===== config.mk =====
export PLATFORM = ihp-sg13g2
export DESIGN_NAME = quad_decoder
export DESIGN_NICKNAME = d
export VERILOG_FILES = /design/src/rtl/quad_decoder.sv
export SDC_FILE = /design/constraint.sdc
export NUM_CORES = 1
export LEC_CHECK = 0
export BUFFER_PORTS_ARGS = -buffer_cell sg13g2_buf_2
export CORE_AREA = 24 24 87 90
export DETAILED_ROUTE_END_ITERATION = 8
export DIE_AREA = 0 0 111 114
export PLACE_DENSITY = 0.52
export SETUP_SLACK_MARGIN = 0.5
export SYNTH_ARGS = -nofsm -noshare
export SYNTH_HDL_FRONTEND = slang
export SYNTH_SLANG_ARGS = --single-unit
export TNS_END_PERCENT = 10

===== constraint.sdc =====
create_clock -name clk -period 1.75 [get_ports clk]
set_input_delay 0.0875 -clock clk [delete_from_list [all_inputs] [get_ports clk]]
set_output_delay 0.0875 -clock clk [all_outputs]
set_load 0.01 [all_outputs]

===== src/rtl/quad_decoder.sv =====
// Quadrature encoder decoder: 2-flop input synchronizers, startup suppression, step/dir/count
// and a sticky illegal-transition flag. Define QDEC_FILTER_EN to add the input stability filter.
module quad_decoder #(
  parameter int unsigned WIDTH    = 5,
  parameter int unsigned FILT_LEN = 3
) (
  input  logic             clk,
  input  logic             reset,
  input  logic             preset,
  input  logic             ph_a,
  input  logic             ph_b,
  input  logic             err_clr,
  output logic [WIDTH-1:0] count,
  output logic             dir,
  output logic             step,
  output logic             err
);

  typedef enum logic [1:0] {
    MV_NONE,
    MV_UP,
    MV_DOWN,
    MV_ILLEGAL
  } move_t;

  logic [1:0] a_sync;
  logic [1:0] b_sync;
  logic [1:0] sync_ab;
  logic [1:0] prev;
  logic [1:0] cur;
  logic [1:0] sup_cnt;
  move_t      move;

  assign sync_ab = {a_sync[1], b_sync[1]};

`ifdef QDEC_FILTER_EN
  localparam int unsigned SW = $clog2(FILT_LEN + 1);

  logic [1:0]    cand;
  logic [SW-1:0] stab_cnt;
  logic          stable;

  assign stable = (stab_cnt == SW'(FILT_LEN));

  // Until the candidate has been stable long enough, present prev so nothing is decoded.
  always_comb begin
    cur = stable ? cand : prev;
  end

  always_ff @(posedge clk or posedge reset) begin
    if (reset) begin
      cand     <= '0;
      stab_cnt <= '0;
    end else if (sup_cnt != '0) begin
      cand     <= sync_ab;
      stab_cnt <= SW'(FILT_LEN);
    end else if (sync_ab == cand) begin
      if (!stable) stab_cnt <= stab_cnt + 1'b1;
    end else begin
      cand     <= sync_ab;
      stab_cnt <= SW'(1);
    end
  end
`else
  always_comb begin
    cur = sync_ab;
  end
`endif

  always_comb begin
    move = MV_NONE;
    case ({prev, cur})
      4'b00_10, 4'b10_11, 4'b11_01, 4'b01_00: move = MV_UP;
      4'b00_01, 4'b01_11, 4'b11_10, 4'b10_00: move = MV_DOWN;
      4'b00_11, 4'b11_00, 4'b10_01, 4'b01_10: move = MV_ILLEGAL;
      default:                                move = MV_NONE;
    endcase
  end

  always_ff @(posedge clk or posedge reset) begin
    if (reset) begin
      a_sync  <= '0;
      b_sync  <= '0;
      prev    <= '0;
      sup_cnt <= 2'd3;
      count   <= '0;
      dir     <= 1'b0;
      step    <= 1'b0;
      err     <= 1'b0;
    end else begin
      a_sync <= {a_sync[0], ph_a};
      b_sync <= {b_sync[0], ph_b};
      step   <= 1'b0;
      if (sup_cnt != '0) begin
        // Synchronizers still filling: follow them so static levels never decode as motion.
        sup_cnt <= sup_cnt - 1'b1;
        prev    <= sync_ab;
      end else begin
        prev <= cur;
        if (!preset) begin
          if (move == MV_UP) begin
            count <= count + 1'b1;
            dir   <= 1'b1;
            step  <= 1'b1;
          end else if (move == MV_DOWN) begin
            count <= count - 1'b1;
            dir   <= 1'b0;
            step  <= 1'b1;
          end
        end
      end
      if (preset) count <= '1;
      if ((sup_cnt == '0) && (move == MV_ILLEGAL)) err <= 1'b1;
      else if (err_clr)                            err <= 1'b0;
    end
  end

endmodule


; Word level (Yosys, flattened, before mapping)
; Memories as Yosys holds them, arrays and structs flattened.
; Index checks and enable logic that the tools add are counted.
[op_classes]
n_addsub = 3
n_eq_ne = 4
muxes = 12
bitwise_logic = 2
n_reduce_logical = 8
[op_table]
columns = op, count
row1 = $mux W5, 4
row2 = $mux W1, 8
row3 = $reduce_bool A2 Y1, 3
row4 = $add A5 B1 Y5 const B, 1
row5 = $sub A5 B1 Y5 const B, 1
row6 = $eq A2 B2 Y1 const B, 2
row7 = $reduce_and A3 Y1, 1
row8 = $reduce_bool A3 Y1, 1
row9 = $eq A2 B1 Y1 const B, 1
row10 = $logic_not A2 Y1, 1
row11 = $ne A2 B2 Y1 const B, 1
row12 = $not A1 Y1, 2
row13 = $reduce_and A2 Y1, 1
row14 = $sub A2 B1 Y2 const B, 1
row15 = $logic_and A1 B1 Y1, 1
[word_totals]
ff_bits = 16
rom_bits = 32
output_inout_bits = 8
wordCells = 38
mem_count = 1
[mem_list]
columns = memory, depth, word_bits, rd, rd_ports_with_merged_regs, wr, line_no
row1 = (no name shown), 16, 2, 1, 0, 0, 72  ; case ({prev, cur})

; Logic depth before layout (Yosys ltp)
; Gate-level depths: netlist of run 1.
; An unclocked memory read counts as a cell.
[depth]
ltp_word = 6
mapped_depth = 4
mapped_depth_nobuf = 4

; Worst setup path before layout of run 1
; OpenSTA, ideal clock, no wires.
[synth_path]
path_kind = flip-flop to flip-flop
from = reg a_sync[1]
to = reg count[1]
t_arrival_ns = 0.933
t_required_ns = 1.628
path_slack_ns = 0.695
stages_incl_launch_ff = 5
period_less_slack_ns = 1.055
path_cell_list = dfrbpq_1 xnor2_1 xnor2_1 nor4_2 mux2_1
[synth_via]
elab_chain_cells = 5
word_cells_on_any_way = 8
cone_classes = 2 x eq/ne / 3 x mux / 2 x reduce/logical / 1 x memory
[synth_lines]
columns = element, line_no
row1 = start: declaration, 26  ; logic [1:0] a_sync;
row2 = start signal: assignment, 91  ; a_sync <= {a_sync[0], ph_a};
row3 = $mem_v2 Z16 W2 *, n/a
row4 = $eq A2 B1 Y1, 101  ; if (move == MV_UP) begin
row5 = $mux W5, 101
row6 = $mux W5, 94  ; if (sup_cnt != '0) begin
row7 = $mux W5, 112  ; if (preset) count <= '1;
row8 = end signal: assignment, 102  ; count <= count + 1'b1;
row9 = end signal: assignment, 106  ; count <= count - 1'b1;
row10 = end: declaration, 13  ; output logic [WIDTH-1:0] count,
; Every way passes the cells marked *; elsewhere a longest branch is shown, timed or not. The select of a mux whose other input is x is not followed.
; A chain may end at the register's enable or synchronous reset.

; Final worst setup path of run 1
[layout_path]
from = reg b_sync[1]
to = reg count[4]
[layout_via]
elab_chain_cells = 5
word_cells_on_any_way = 8
cone_classes = 2 x eq/ne / 3 x mux / 2 x reduce/logical / 1 x memory
[layout_lines]
columns = element, line_no
row1 = start: declaration, 27  ; logic [1:0] b_sync;
row2 = start signal: assignment, 92  ; b_sync <= {b_sync[0], ph_b};
row3 = $mem_v2 Z16 W2 *, n/a
row4 = $eq A2 B1 Y1, 101
row5 = $mux W5, 101
row6 = $mux W5, 94
row7 = $mux W5, 112
; Marks and branches as above.

==> impl_metrics.json, run 1 <==
{
  "overflow": 0,
  "drt-pass1-iter-count": 4,
  "grt_pass1_wl_um": 3660,
  "power_leakage_nw": 145,
  "drt.antenna.violating_nets": 0,
  "setup_violations": 0,
  "metal4_length_um": 37,
  "die_area_um2": 12700,
  "avgSynthCellArea_um2": 19.8,
  "viasPerCell": 6.06,
  "wirelength_metal2_um": 1210,
  "final_cell_mix": "buf_2, dfrbpq_1, nand2_1",
  "yosys_warnings": 1,
  "synth_top_area_share_pct": 57.4,
  "cts_made_buffers": 5,
  "cts.sinks": 16,
  "synth_comb_area_leader": "simple AND/OR/NAND/NOR gates",
  "layout.nets": 104,
  "holdCritPathClass": "primary input to flop",
  "totalWireLength_um": 2300,
  "grt_pass1_vias": 562,
  "seq_area_frac_synth_pct": 57.4,
  "arrival_ns": 1.18,
  "drt_iter0_markers": 61,
  "cts_tree": "built",
  "fin_crit_ns": 1.11,
  "hpwl_um": 1700,
  "clk_pin_slew_ns": 0.05,
  "synth_cell_types": 20,
  "metal3WireLength_um": 1050,
  "synth_compound_area_share_pct": 7.18,
  "num-fill-cells": 231,
  "end_kind": "flop",
  "synth_area_leaders": "dfrbpq_1, mux2_1, xor2_1",
  "yosys-mux-area-fraction_pct": 6.65,
  "core_um2": 3800,
  "diodes": 0,
  "fin_tns_setup_ns": 0,
  "pre_cts_ws_ns": 0.562,
  "fin_crit_sh_pct": 63.2,
  "cp.required_ns": 1.82,
  "clockBufferDepth": 2,
  "tightest_slew_ns": 0.239,
  "ir_drop_uv": 2940,
  "crit_fanout": 5,
  "pin_count": 14,
  "fmax_mhz": 904,
  "yosys.area_share.simple_pct": 19.3,
  "syn_nets": 75,
  "final_common_cell": "buf_2",
  "grt_start_max_net_pins": 9,
  "worst_slack_ns": 0.644,
  "taps": 0,
  "synth.largest_area_cell": "dfrbpq_1",
  "criticalPathCategory": "flop to flop",
  "start_util_pct": 35.9,
  "ys_ff_latch": 16,
  "hold_ws_ns": 0.0888,
  "area_delta_synth_final_pct": 19.0,
  "die_h_um": 114,
  "ctsResizeCount": 0,
  "p_per_area_nw_per_um2": 486,
  "drv_fanout": 0,
  "drive_gt1_share_pct": 24.0,
  "grt_usage_pct": 2.88,
  "synthCells": 69,
  "skew_ns": 0.00240,
  "status": "complete, no violations",
  "drv_slew": 0,
  "maxUsedRoutingLayer": "Metal4",
  "htreeDepth": 2,
  "place_congestion": 0.478,
  "cts_root_buf": "buf_2",
  "remaining_drc_errors": 0,
  "synth_xor_area_share_pct": 7.45,
  "port_buffers": 13,
  "fp.dieW_um": 111,
  "finalHoldViolations": 0,
  "rsz0062_at_grt": "yes",
  "syn-cell-area_um2": 1360,
  "grt_antenna_before_repair": 0,
  "num_rows": 16,
  "cap_violations": 0,
  "clk_latency_ns": 0.18,
  "max_slew_margin_pct": 90.5,
  "wire_per_inst_um": 24.0,
  "vias": 582,
  "cp-start-kind": "flop"
}
flip-flops by register name (all words and copies together) (netlist names):
| name | flops |
|---|---|
| err | 1 |
| a_sync | 2 |
| sup_cnt | 2 |
| dir | 1 |
| step | 1 |
| b_sync | 2 |
| prev | 2 |
| count | 5 |
where the power goes:
part,internal (W),total [W],switching [W]
sequential,0.000512,0.000531,0.0000191
combinational,0.0000624,0.000122,0.0000599
clock,0.0000565,0.000136,0.0000795
total,0.000631,0.000790,0.000158
layout make-up:
| type | count | area, um^2 | area share (%) |
|---|---|---|---|
| clock buffers | 5 | 45.4 | 2.79 |
| inverters | 5 | 27.2 | 1.68 |
| multi-input cells | 48 | 553 | 34.1 |
| repair buffers | 22 | 214 | 13.2 |
| flip-flops and latches | 16 | 784 | 48.3 |
timing repair:
action / in CTS / in global routing
hold endpoints to repair: 2 / 1
hold buffers: 2 / 1
setup endpoints to repair: 0 / 2
setup buffers: 0 / 3
cell usage after synthesis:
library cell	n
xnor2_1	3
inv_1	5
dfrbpq_1	16
nand2b_1	1
and2_1	2
nor2_1	1
o21ai_1	5
nor4_2	1
or2_1	5
nor4_1	1
a221oi_1	3
nand2_1	7
nor3_1	2
mux2_1	5
nand3_1	2
or3_2	1
xor2_1	4
nand4_1	3
a21oi_1	1
nor3_2	1
worst max-delay path: stages, from the launching register on:
cell	delay [ns]
dfrbpq_1	0.23
xor2_1	0.23
nand2_1	0.14
a221oi_1	0.19
mux2_1	0.19
layer usage:
metal   vias up  global-route usage [%]
Metal4        0                       0
Metal2      263                    7.25
Metal1      308                       -
Metal3       11                    4.63
Metal5        -                       0
per-stage QoR:
step                power [W]  cells  utilization, %  area (um^2)
global route         0.000836     96            42.7         1620
floorplan            0.000607     69               -         1360
detailed placement   0.000653     85            39.6         1500
finish               0.000790     96            42.7         1620
global placement     0.000653     85            39.6         1500
CTS                  0.000792     92            41.6         1580
final timing paths:
check	from	endpoint	slack (ns)	cells after the start
min in group asynchronous	reset	a_sync[0]$_DFF_PP0_	0.35	3
worst min-delay path	preset	step$_DFF_PP0_	0.09	2
worst min register to register	b_sync[0]$_DFF_PP0_	b_sync[1]$_DFF_PP0_	0.20	0
max in group asynchronous	reset	count[0]$_DFFE_PP0P_	1.35	3
worst max-delay path	b_sync[1]$_DFF_PP0_	count[4]$_DFFE_PP0P_	0.64	4
worst max register to register	b_sync[1]$_DFF_PP0_	count[4]$_DFFE_PP0P_	0.64	4
cells by family after synthesis:
logic type | count (synthesis)
flops | 16
compound gates | 9
mux | 5
simple gates | 27
xor+xnor | 7
buf+inv | 5
Note: power is estimated with default switching activity, not from simulation.
==> inputs of run 2 (changes only) <==
--- a/config.mk
+++ b/config.mk
@@ -9,7 +9,7 @@
 export CORE_AREA = 24 24 87 90
 export DETAILED_ROUTE_END_ITERATION = 8
 export DIE_AREA = 0 0 111 114
-export PLACE_DENSITY = 0.52
+export PLACE_DENSITY = 0.54
 export SETUP_SLACK_MARGIN = 0.5
 export SYNTH_ARGS = -nofsm -noshare
 export SYNTH_HDL_FRONTEND = slang
==> constraint.sdc (replaced) <==
create_clock -name clk -period 1 [get_ports clk]
set_input_delay 0.05 -clock clk [delete_from_list [all_inputs] [get_ports clk]]
set_output_delay 0.05 -clock clk [all_outputs]
set_load 0.01 [all_outputs]
==> run 2 against run 1 <==
The flow now finishes with violations (negative setup slack). Register-to-register slack worse by 0.74 ns. Final cell count up 21%. Worst setup slack worse by 0.74 ns. Critical endpoint is now count[1]$_DFFE_PP0P_. Combinational power up 140%. Clock skew up 0.010 ns. Power up 89%. Fmax up 1.1%. Count of clock-buffer cells in the layout up 2. Hold slack worse by 0.046 ns. Sequential power up 76%. Non-clock buffer count up 18. Via count up 6.4%.
==> impl_metrics.json, run 2 (synthesis results as in run 1) <==
{
  "taps": 0,
  "diodes": 0,
  "rsz0062_at_grt": "yes",
  "hold_ws_ns": 0.0427,
  "grt_pass1_wl_um": 4200,
  "cts_made_buffers": 5,
  "placed_cells": 97,
  "drive_gt1_share_pct": 32.8,
  "status": "finished with violations",
  "start_util_pct": 35.9,
  "tightest_slew_ns": 0.232,
  "num_rows": 16,
  "grt_pass1_vias": 669,
  "critical-path-top-cell-by-count": "buf_2",
  "holdCritPathClass": "primary input to flop",
  "overflow": 0,
  "fmax_mhz": 914,
  "arrival_ns": 1.17,
  "cp.required_ns": 1.08,
  "drv_slew": 0,
  "worstHoldEndpoint": "step$_DFF_PP0_",
  "reg2reg_slack_ns": -0.09,
  "cp-startpoint": "prev[1]$_DFF_PP0_",
  "crit_chain": "xor2_1, buf_2, buf_1, buf_2, nor3_2, nor4_2, mux2_1",
  "area_delta_synth_final_pct": 36.4,
  "reg2reg_from": "prev[1]$_DFF_PP0_",
  "fin_crit_sh_pct": 109,
  "core_um2": 3800,
  "hpwl_um": 1880,
  "viasPerCell": 5.34,
  "layoutNonFillerInstCount": 116,
  "setup_violations": 6,
  "cpPeakStageDelay_ns": 0.21,
  "drt-pass1-iter-count": 3,
  "fp.dieW_um": 111,
  "final_cell_mix": "buf_2, buf_1, dfrbpq_1",
  "final_common_cell": "buf_2",
  "grt_start_max_net_pins": 9,
  "power.total_w": 0.00149,
  "drt.antenna.violating_nets": 0,
  "drt_iter0_markers": 36,
  "htreeDepth": 2,
  "cap_violations": 0,
  "top_register": "count",
  "skew_ns": 0.0128,
  "rr_endpoint": "count[1]$_DFFE_PP0P_",
  "worst_slack_ns": -0.0935,
  "die_area_um2": 12700,
  "largest_reg_flops": 5,
  "p_per_area_nw_per_um2": 800,
  "max_slew_margin_pct": 90.8,
  "fin_crit_ns": 1.09,
  "totalWireLength_um": 2570,
  "power_leakage_nw": 132,
  "cts_tree": "built",
  "clk_pin_slew_ns": 0.06,
  "hp-start": "preset",
  "ir_drop_uv": 4120,
  "rr_worst_depth": 7,
  "vias": 619,
  "criticalPathCategory": "flop to flop",
  "remaining_drc_errors": 0,
  "port_buffers": 13,
  "cp_slowest_cell": "dfrbpq_2",
  "grt_usage_pct": 3.08,
  "cts_root_buf": "buf_2",
  "place_congestion": 0.482,
  "clk_latency_ns": 0.18,
  "violations": "negative setup slack",
  "finalHoldViolations": 0,
  "cp-start-kind": "flop",
  "cts.sinks": 16,
  "fin_tns_setup_ns": -0.391,
  "grt_antenna_before_repair": 0,
  "end_kind": "flop",
  "wire_per_inst_um": 22.1,
  "clockBufferDepth": 2,
  "pin_count": 14,
  "whs_path_depth": 2,
  "drv_fanout": 0,
  "die_h_um": 114,
  "crit_fanout": 3,
  "layout.nets": 122
}
-- run 2: repair_timing --
item,in CTS,in global routing
resized for setup,5,5
pin swaps,8,4
setup buffers,8,1
hold buffers,3,0
endpoints found under the hold margin,3,0
setup endpoints to repair,16,16
-- run 2: worst max-delay path by stage --
stage	endpoint	slack [ns]	cells after the start
2_1_floorplan	count[1]$_DFFE_PP0P_	0.009	4
3_3_place_gp	count[4]$_DFFE_PP0P_	-0.08	4
3_5_place_dp	count[3]$_DFFE_PP0P_	-0.18	4
5_1_grt	count[3]$_DFFE_PP0P_	-0.16	5
6_report	count[1]$_DFFE_PP0P_	-0.09	7
4_1_cts	count[3]$_DFFE_PP0P_	-0.10	5
-- run 2: routing by layer --
metal / GRT usage (%) / wire (um) / part of all wire (%)
Metal5: 0 / 0 / 0
Metal4: 0 / 40 / 1.6
Metal3: 5.06 / 1180 / 46
Metal2: 7.60 / 1350 / 53
-- run 2: critical path, delay by kind of cell (launching register included) --
family | cells | cell delay (ns)
multiplexers | 1 | 0.19
buffers and inverters | 3 | 0.26
XOR/XNOR | 1 | 0.15
flip-flops | 1 | 0.21
AND/OR/NAND/NOR | 2 | 0.19
-- run 2: where the power goes --
group / switching (W) / internal (W)
Combinational: 0.000124 / 0.000166
Sequential: 0.0000332 / 0.000904
Clock: 0.000141 / 0.000121
Total: 0.000298 / 0.00119
-- run 2: layout make-up --
cell class	instances	area, um^2
fillers	228	1940
clock buffers	7	59.9
inverters	5	27.2
repair buffers	40	414
multi-input cells	48	564
flip-flops and latches	16	797
-- run 2: stage by stage --
step	utilization [%]	cell area (um^2)	setup slack, ns
4_1_cts	48.0	1830	-0.102
3_3_place_gp	42.3	1610	-0.0828
3_5_place_dp	42.3	1610	-0.183
2_1_floorplan	-	1380	0.00917
6_report	49.0	1860	-0.0935
5_1_grt	49.0	1860	-0.161
